$ cat config.mk
export PLATFORM = ihp-sg13g2
export DESIGN_NAME = barrel_sched
export DESIGN_NICKNAME = d
export VERILOG_FILES = /design/src/rtl/barrel_sched.sv
export SDC_FILE = /design/constraint.sdc
export NUM_CORES = 1
export LEC_CHECK = 0
export CAP_MARGIN = 15
export CORE_MARGIN = 24
export CORE_UTILIZATION = 68
export CTS_BUF_LIST = sg13g2_buf_8 sg13g2_buf_16
export DETAILED_ROUTE_END_ITERATION = 7
export DONT_BUFFER_PORTS = 1
export GPL_TIMING_DRIVEN = 0
export PLACE_DENSITY_LB_ADDON = 0.25
export SYNTH_ARGS = -nofsm -noshare
export SYNTH_HDL_FRONTEND = slang
export SYNTH_SLANG_ARGS = --single-unit
export TNS_END_PERCENT = 5
$ cat constraint.sdc
create_clock -name clk -period 1.8 [get_ports clk]
set_input_delay 0.36 -clock clk [delete_from_list [all_inputs] [get_ports clk]]
set_output_delay 0.36 -clock clk [all_outputs]
set_load 0.05 [all_outputs]
$ cat src/rtl/barrel_sched.sv
// barrel_sched: barrel-style thread scheduler issuing at most one fetch per cycle.
// Define BARREL_SKIP_EN to skip ineligible threads instead of issuing bubbles.
module barrel_sched #(
    parameter int              NTHREADS = 4,
    parameter int              PC_W     = 32,
    parameter logic [PC_W-1:0] RESET_PC = '0,
    localparam int             TID_W    = (NTHREADS > 1) ? $clog2(NTHREADS) : 1
) (
    input  logic             clk,
    input  logic             resetn,
    output logic             issue_valid,
    output logic [TID_W-1:0] issue_tid,
    output logic [PC_W-1:0]  issue_pc,
    input  logic             wb_valid,
    input  logic [TID_W-1:0] wb_tid,
    input  logic [PC_W-1:0]  wb_next_pc,
    input  logic             wb_halt,
    input  logic             start_valid,
    input  logic [TID_W-1:0] start_tid,
    input  logic [PC_W-1:0]  start_pc,
    output logic             halt
);

    logic [PC_W-1:0]     pc_q [NTHREADS];
    logic [PC_W-1:0]     pc_d [NTHREADS];
    logic [NTHREADS-1:0] running_q, running_d;
    logic [NTHREADS-1:0] inflight_q, inflight_d;
    logic [NTHREADS-1:0] eligible;
    logic [TID_W-1:0]    ptr_q, ptr_d;
    logic [TID_W-1:0]    sel;
    logic                found;
    logic                issue_valid_q, issue_valid_d;
    logic [TID_W-1:0]    issue_tid_q, issue_tid_d;
    logic [PC_W-1:0]     issue_pc_q, issue_pc_d;
    logic                halt_q, halt_d;
`ifdef BARREL_SKIP_EN
    logic [TID_W-1:0]    cand;
`endif

    assign eligible = running_q & ~inflight_q;

    // Thread selection works purely on registered state.
    always_comb begin
        found = 1'b0;
        sel   = ptr_q;
        ptr_d = ptr_q;
`ifdef BARREL_SKIP_EN
        cand = ptr_q;
        for (int k = 0; k < NTHREADS; k++) begin
            cand = ptr_q + TID_W'(k);
            if (!found && eligible[cand]) begin
                found = 1'b1;
                sel   = cand;
            end
        end
        if (found) begin
            ptr_d = sel + TID_W'(1);
        end
`else
        found = eligible[ptr_q];
        ptr_d = ptr_q + TID_W'(1);
`endif
    end

    // Issue only touches threads with inflight=0 and wb only threads with
    // inflight=1, so the three updates never target the same thread.
    always_comb begin
        pc_d          = pc_q;
        running_d     = running_q;
        inflight_d    = inflight_q;
        issue_valid_d = found;
        issue_tid_d   = issue_tid_q;
        issue_pc_d    = issue_pc_q;
        if (found) begin
            inflight_d[sel] = 1'b1;
            issue_tid_d     = sel;
            issue_pc_d      = pc_q[sel];
        end
        if (wb_valid && inflight_q[wb_tid]) begin
            inflight_d[wb_tid] = 1'b0;
            pc_d[wb_tid]       = wb_next_pc;
            if (wb_halt) begin
                running_d[wb_tid] = 1'b0;
            end
        end
        if (start_valid && !running_q[start_tid] && !inflight_q[start_tid]) begin
            running_d[start_tid] = 1'b1;
            pc_d[start_tid]      = start_pc;
        end
        halt_d = ~|running_d && ~|inflight_d;
    end

    always_ff @(posedge clk) begin
        if (!resetn) begin
            for (int i = 0; i < NTHREADS; i++) begin
                pc_q[i] <= RESET_PC;
            end
            running_q     <= NTHREADS'(1);
            inflight_q    <= '0;
            ptr_q         <= '0;
            issue_valid_q <= 1'b0;
            issue_tid_q   <= '0;
            issue_pc_q    <= RESET_PC;
            halt_q        <= 1'b0;
        end else begin
            pc_q          <= pc_d;
            running_q     <= running_d;
            inflight_q    <= inflight_d;
            ptr_q         <= ptr_d;
            issue_valid_q <= issue_valid_d;
            issue_tid_q   <= issue_tid_d;
            issue_pc_q    <= issue_pc_d;
            halt_q        <= halt_d;
        end
    end

    assign issue_valid = issue_valid_q;
    assign issue_tid   = issue_tid_q;
    assign issue_pc    = issue_pc_q;
    assign halt        = halt_q;

endmodule
==> results of run 1 <==
==> metal layers <==
layer / global-route usage (%) / vias up / share of wire (%)
Metal5: 0 / - / 0.032
Metal3: 19.6 / 431 / 44
Metal1: - / 3858 / -
Metal4: 0.489 / 3 / 6.5
Metal2: 32.7 / 3727 / 50
==> sequential cells by signal (all words and copies together) (netlist names) <==
name	count
issue_tid	2
issue_valid	1
issue_pc	32
ptr_q	2
running_q	4
inflight_q	4
pc_q	128
halt	1
==> repair_timing <==
action | 4_1_cts | 5_1_grt
pin swaps | 0 | 0
cloned | 0 | 0
setup endpoints to repair | 16 | 7
gates resized for setup | 2 | 1
setup buffers | 0 | 0
==> stage by stage <==
step / worst slack, ns / std cells / setup TNS, ns / total power (W)
after floorplan: 0.644 / 1107 / 0 / 0.00607
after global placement: 0.448 / 1107 / 0 / 0.00619
after detailed placement: -0.0525 / 1179 / -0.180 / 0.00624
after CTS: 0.0167 / 1242 / 0 / 0.0101
after global routing: 0.0276 / 1242 / 0 / 0.0104
final: 0.0823 / 1242 / 0 / 0.0102
==> worst paths after layout <==
| kind | endpoint | cells after the start |
|---|---|---|
| min | pc_q[56] | 2 |
| max | issue_pc[14] | 7 |
| max reg2reg | issue_pc[14] | 7 |
| min reg2reg | pc_q[104] | 2 |
==> power by group <==
| group | switching, W | internal [W] |
|---|---|---|
| Combinational | 0.000361 | 0.000382 |
| Sequential | 0.0000798 | 0.00540 |
| Clock | 0.00128 | 0.00266 |
| Total | 0.00172 | 0.00844 |
==> cell families (layout without fill, tap and decap cells) <==
family                 Yosys count  count (layout)  synth area share, %
other                            1             174               0.0423
buffers and inverters           90             225                 6.05
flip-flops                     174             174                 49.7
AND/OR/NAND/NOR                367             367                 17.3
AO/OA/AOI/OAI                  172             172                 9.43
multiplexers                   130             130                 17.5
==> layout make-up <==
type | count | area share (%)
Timing Repair Buffer | 72 | 2.57
Tie cell | 174 | 6.16
Buffer | 81 | 4.81
Inverter | 9 | 0.248
Multi-Input combinational cell | 669 | 37.0
Sequential cell | 174 | 41.5
Clock inverter | 14 | 0.371
Clock buffer | 49 | 7.33
==> Yosys cell counts <==
| cell | number |
|---|---|
| nor4_1 | 4 |
| and2_1 | 37 |
| nor2_1 | 73 |
| a22oi_1 | 32 |
| mux4_1 | 32 |
| buf_2 | 38 |
| nand2_1 | 164 |
| nor3_1 | 36 |
| buf_8 | 10 |
| inv_2 | 1 |
| buf_4 | 2 |
| nand4_1 | 1 |
| or4_1 | 1 |
| inv_1 | 8 |
| dfrbpq_1 | 174 |
| and4_1 | 3 |
| a21oi_1 | 135 |
| mux2_1 | 97 |
| buf_16 | 4 |
| nor4_2 | 2 |
| nor2b_1 | 35 |
| nor2_2 | 1 |
| nand2b_1 | 6 |
| mux2_2 | 1 |
| nand3_1 | 2 |
| nand3b_1 | 2 |
| tiehi | 1 |
| o21ai_1 | 5 |
| buf_1 | 27 |
==> out/metrics.csv, run 1 <==
metric,value,unit
timing_worst_setup_path_type,register to register,
post-route-min-period,1.72,ns
drv_fanout,1,
cp_cell_sequence,buf_8 > buf_1 > buf_2 > buf_2 > mux4_1 > mux2_1 > and2_1,
grt-ovfl-total,0,
cts.path.max_buffers,3,
cts_max_level,5,
vias,8019,
drt_iter0_drc,686,
drive_above_1_share,8.94,%
cp-end-kind,register,
die_w,207,um
via_per_inst,6.46,
layout_common_cells,"dfrbpq_1 (174), tiehi (174), nand2_1 (164), a21oi_1 (135), mux2_1 (97)",
die_area,42800,um2
wire_per_inst,33.0,um
drcViolationCount,0,
cts_tree,done,
placed_cell_area,18900,um2
grt_pass1_wl,61.2,mm
critPathMaxFanout,8,
grt_use_total,12.8,%
dr_wl_metal3,17.9,mm
ys_ff_latch,174,
ys_top_cells_by_area,"dfrbpq_1 (50%), mux2_1 (10%), a21oi_1 (7.1%), mux4_1 (7.1%), nand2_1 (6.9%)",
synth_largest_area_cell,dfrbpq_1,
cts_buffers,49,
fin_hold_ws,0.0864,ns
grt_pass1_vias,7835,
p_leak,394,nW
insertion_delay,0.38,ns
antenna_cells,0,
yosysWarnings,1,
r2r_slack,0.08,ns
antenna_found_initial,0,
routed_wl,40.9,mm
core_area,24500,um2
tightestPinTransition,0.324,ns
path_common_cell,buf_2,
wl_metal2,20.4,mm
firstDrtPassIters,5,
post-route-util,83.6,%
min_from,start_pc[24],
cp_slowest_cell,mux4_1,
finalNetCount,1303,
cts_hold_buffers,0,
avgSynthCellArea,18.4,um2
power_density,495,nW/um2
initial_utilization,69.9,%
status,"complete, but fails checks",
timing.final.crit_share,95.4,%
tap_cells,0,
route.metal4.wl,2.68,mm
area_delta_synth_final,19.6,%
critPathLaunch,ptr_q[1],
cts_sinks,174,
finalInstanceArea,20500,um2
netlist_instances,934,
gp_congestion,0.532,
chipHeight,207,um
nFillCells,886,
ctsRootBufferMaster,buf_8,
finalSetupViolations,0,
max_stage_delay,0.33,ns
crit_family,buffers and inverters,
max_freq,0.582,GHz
worst_ep_required_time,2.06,ns
rsz0062_at_grt,no,
hp-class,input port to register,
path_clk_slew,0.03,ns
violations,fanout limit,
synth.cell_area,17200,um2
cp-start-kind,register,
final_max_slew_viol_count,0,
slew_headroom,87.1,%
io_pins,109,
r2r-start,ptr_q[1],
arrival,1.98,ns
crit_buf_inv,4,
synth_top_area_share,49.7,%
clock_skew,0.0102,ns
maxCapViolCount,0,
multi_input_area,7580,um2
finalHoldViolations,0,
seq_area_frac_synth,49.7,%
vdd_drop_max,5950,uV
io_buffers,0,
post-dp-hpwl,31.1,mm
grt_max_degree,17,
rows,41,
yosys.cell_types.count,29,
seqCellArea,8520,um2
ant_nets,0,
No activity file was read; power rests on OpenSTA's default activity.
==> run 2, diff against run 1 <==
--- a/config.mk
+++ b/config.mk
@@ -13,6 +13,7 @@
 export DONT_BUFFER_PORTS = 1
 export GPL_TIMING_DRIVEN = 0
 export PLACE_DENSITY_LB_ADDON = 0.25
+export SKIP_LAST_GASP = 1
 export SYNTH_ARGS = -nofsm -noshare
 export SYNTH_HDL_FRONTEND = slang
 export SYNTH_SLANG_ARGS = --single-unit
==> constraint.sdc (replaced) <==
create_clock -name clk -period 1.8 [get_ports clk]
set_input_delay 0.36 -clock clk [delete_from_list [all_inputs] [get_ports clk]]
set_output_delay 0.36 -clock clk [all_outputs]
set_load 0.01 [all_outputs]
==> run 2 against run 1 <==
The run still ends with fanout limit unresolved. Sequential share of layout area about the same. Worst setup slack got worse by 0.065 ns. Clock power hardly changed. Worst hold slack got worse by 0.00057 ns. Non-clock buffer count unchanged. Critical path depth is the same. Combinational power barely moved. Clock skew down 0.0031 ns. Critical path type unchanged. Core utilization about the same. Via count is essentially flat. Register-to-register slack lost 0.07 ns. First-iteration DRC count fell by 3.1%. Largest power group unchanged.
==> out/metrics.csv, run 2 (synthesis gave the netlist of run 1 again) <==
metric,value,unit,change
post-route-util,83.6,%,about the same
cts_sinks,174,,unchanged
cts.path.max_buffers,3,,unchanged
r2r_slack,0.02,ns,-0.07 ns
max_freq,0.561,GHz,-3.7%
tightestPinTransition,0.418,ns,+0.0940 ns
r2r_cells,7,,unchanged
placed_cells,1179,,unchanged
post-dp-hpwl,31.1,mm,unchanged
instances_no_fill,1242,,unchanged
cts_buffers,49,,unchanged
firstDrtPassIters,5,,unchanged
via_per_inst,6.46,,about the same
area_delta_synth_final,19.6,%,about the same
layout_common_cells,"dfrbpq_1 (174), tiehi (174), nand2_1 (164), a21oi_1 (135)",,
die_w,207,um,unchanged
drt_iter0_drc,665,,-3.1%
worst_ep_required_time,2.06,ns,about the same
r2r-start,ptr_q[1],,
wire_per_inst,32.9,um,about the same
rsz0062_at_grt,yes,,
vias,8025,,+0.075%
crit_family,buffers and inverters,,
routed_wl,40.9,mm,about the same
status,"complete, but fails checks",,
grt-ovfl-total,0,,unchanged
crit_buf_inv,4,,unchanged
initial_utilization,69.9,%,unchanged
vdd_drop_max,5950,uV,about the same
min_from,start_pc[23],,
r2r-end,issue_pc[27],,
cp-end-kind,register,,
tap_cells,0,,unchanged
core_area,24500,um2,unchanged
timing.final.crit_share,99.1,%,+3.6 points
path_clk_slew,0.03,ns,about the same
cts_hold_buffers,0,,unchanged
whs_path_depth,2,,unchanged
gp_congestion,0.532,,unchanged
nFillCells,886,,unchanged
violations,fanout limit,,
ant_nets,0,,unchanged
chipHeight,207,um,unchanged
maxCapViolCount,0,,unchanged
cts_setup_buffers,0,,unchanged
finalNetCount,1303,,unchanged
final_max_slew_viol_count,0,,unchanged
critPathLaunch,ptr_q[1],,
hp-class,input port to register,,
drv_fanout,1,,unchanged
p_leak,394,nW,about the same
cp_slowest_cell,buf_1,,
fin_hold_ws,0.0858,ns,-0.000571 ns
antenna_cells,0,,unchanged
arrival,2.04,ns,+0.06 ns
insertion_delay,0.38,ns,about the same
grt_use_total,12.8,%,unchanged
grt_max_degree,17,,unchanged
timing_worst_setup_path_type,register to register,,
clock_skew,0.00716,ns,-0.00306 ns
holdPathEnd,pc_q[55],,
io_pins,109,,unchanged
cp-start-kind,register,,
grt_pass1_vias,7835,,unchanged
post-route-min-period,1.78,ns,+0.0653 ns
placed_cell_area,18900,um2,unchanged
rows,41,,unchanged
drive_above_1_share,8.86,%,-0.081 points
largest_register,pc_q,,
ctsRootBufferMaster,buf_8,,
power_density,494,nW/um2,-0.20%
cts_tree,done,,
path_common_cell,buf_1,,
cp_cell_sequence,buf_8 > buf_1 > buf_2 > buf_1 > mux4_1 > mux2_1 > and2_1,,
finalInstanceArea,20500,um2,about the same
die_area,42800,um2,unchanged
finalSetupViolations,0,,unchanged
critPathMaxFanout,8,,unchanged
grt_pass1_wl,61.2,mm,about the same
finalHoldViolations,0,,unchanged
slew_headroom,83.3,%,-3.7 points
cts_max_level,5,,unchanged
antenna_found_initial,0,,unchanged
io_buffers,0,,unchanged
largest_reg_flops,128,,unchanged
drcViolationCount,0,,unchanged
max_stage_delay,0.35,ns,+0.02 ns
## run 2: changes by cell type in the layout (fill, tap and decap cells not counted)
cell / before / now
buf_2: 41 / 40
buf_1: 96 / 97
## run 2: final cells by class
class	instances	area, um2	area share, %
Buffer	81	987	4.81
Tie cell	174	1260	6.16
Clock buffer	49	1500	7.33
Multi-Input combinational cell	669	7580	37.0
Clock inverter	14	76.2	0.371
Timing Repair Buffer	72	526	2.57
Inverter	9	50.8	0.248
Sequential cell	174	8520	41.6
## run 2: worst register-to-register path: cells and delay by family, from the launching register on
family	cells	stage delay [ns]
AND/OR/NAND/NOR	1	0.07
multiplexers	2	0.47
flip-flops	1	0.22
buffers and inverters	4	0.90
## run 2: worst max path at each step
stage | slack (ns) | end | depth (start not counted)
after floorplan | 0.64 | halt | 6
after global placement | 0.45 | pc_q[54] | 7
after detailed placement | -0.05 | issue_pc[14] | 7
after CTS | -0.06 | issue_pc[15] | 7
after global routing | -0.07 | issue_pc[26] | 7
final | 0.02 | issue_pc[27] | 7
## run 2: routing by layer
metal / part of all wire, % / wire length [um] / vias up / global-route usage, %
Metal2: 50 / 20300 / 3726 / 32.7
Metal5: 0.10 / 42 / - / 0
Metal1: - / - / 3858 / -
Metal4: 6.9 / 2830 / 4 / 0.489
Metal3: 43 / 17700 / 437 / 19.6
## run 2: timing repair
item / CTS / global route
pin swaps: 0 / 0
resized for setup: 1 / 1
endpoints found under the setup margin: 16 / 15
hold endpoints to repair: 0 / 0
## run 2: power by group
part	total [W]	internal, W	switching (W)
clock network	0.00395	0.00266	0.00129
registers	0.00545	0.00540	0.0000535
logic	0.000742	0.000382	0.000360
total	0.0101	0.00844	0.00170
## run 2: through the flow
stage,TNS (ns),setup slack [ns],total power [W]
5_1_grt,-0.269,-0.0654,0.0104
2_1_floorplan,0,0.644,0.00604
6_report,0,0.0170,0.0101
4_1_cts,-0.265,-0.0587,0.0101
3_3_place_gp,0,0.448,0.00616
3_5_place_dp,-0.156,-0.0504,0.00622
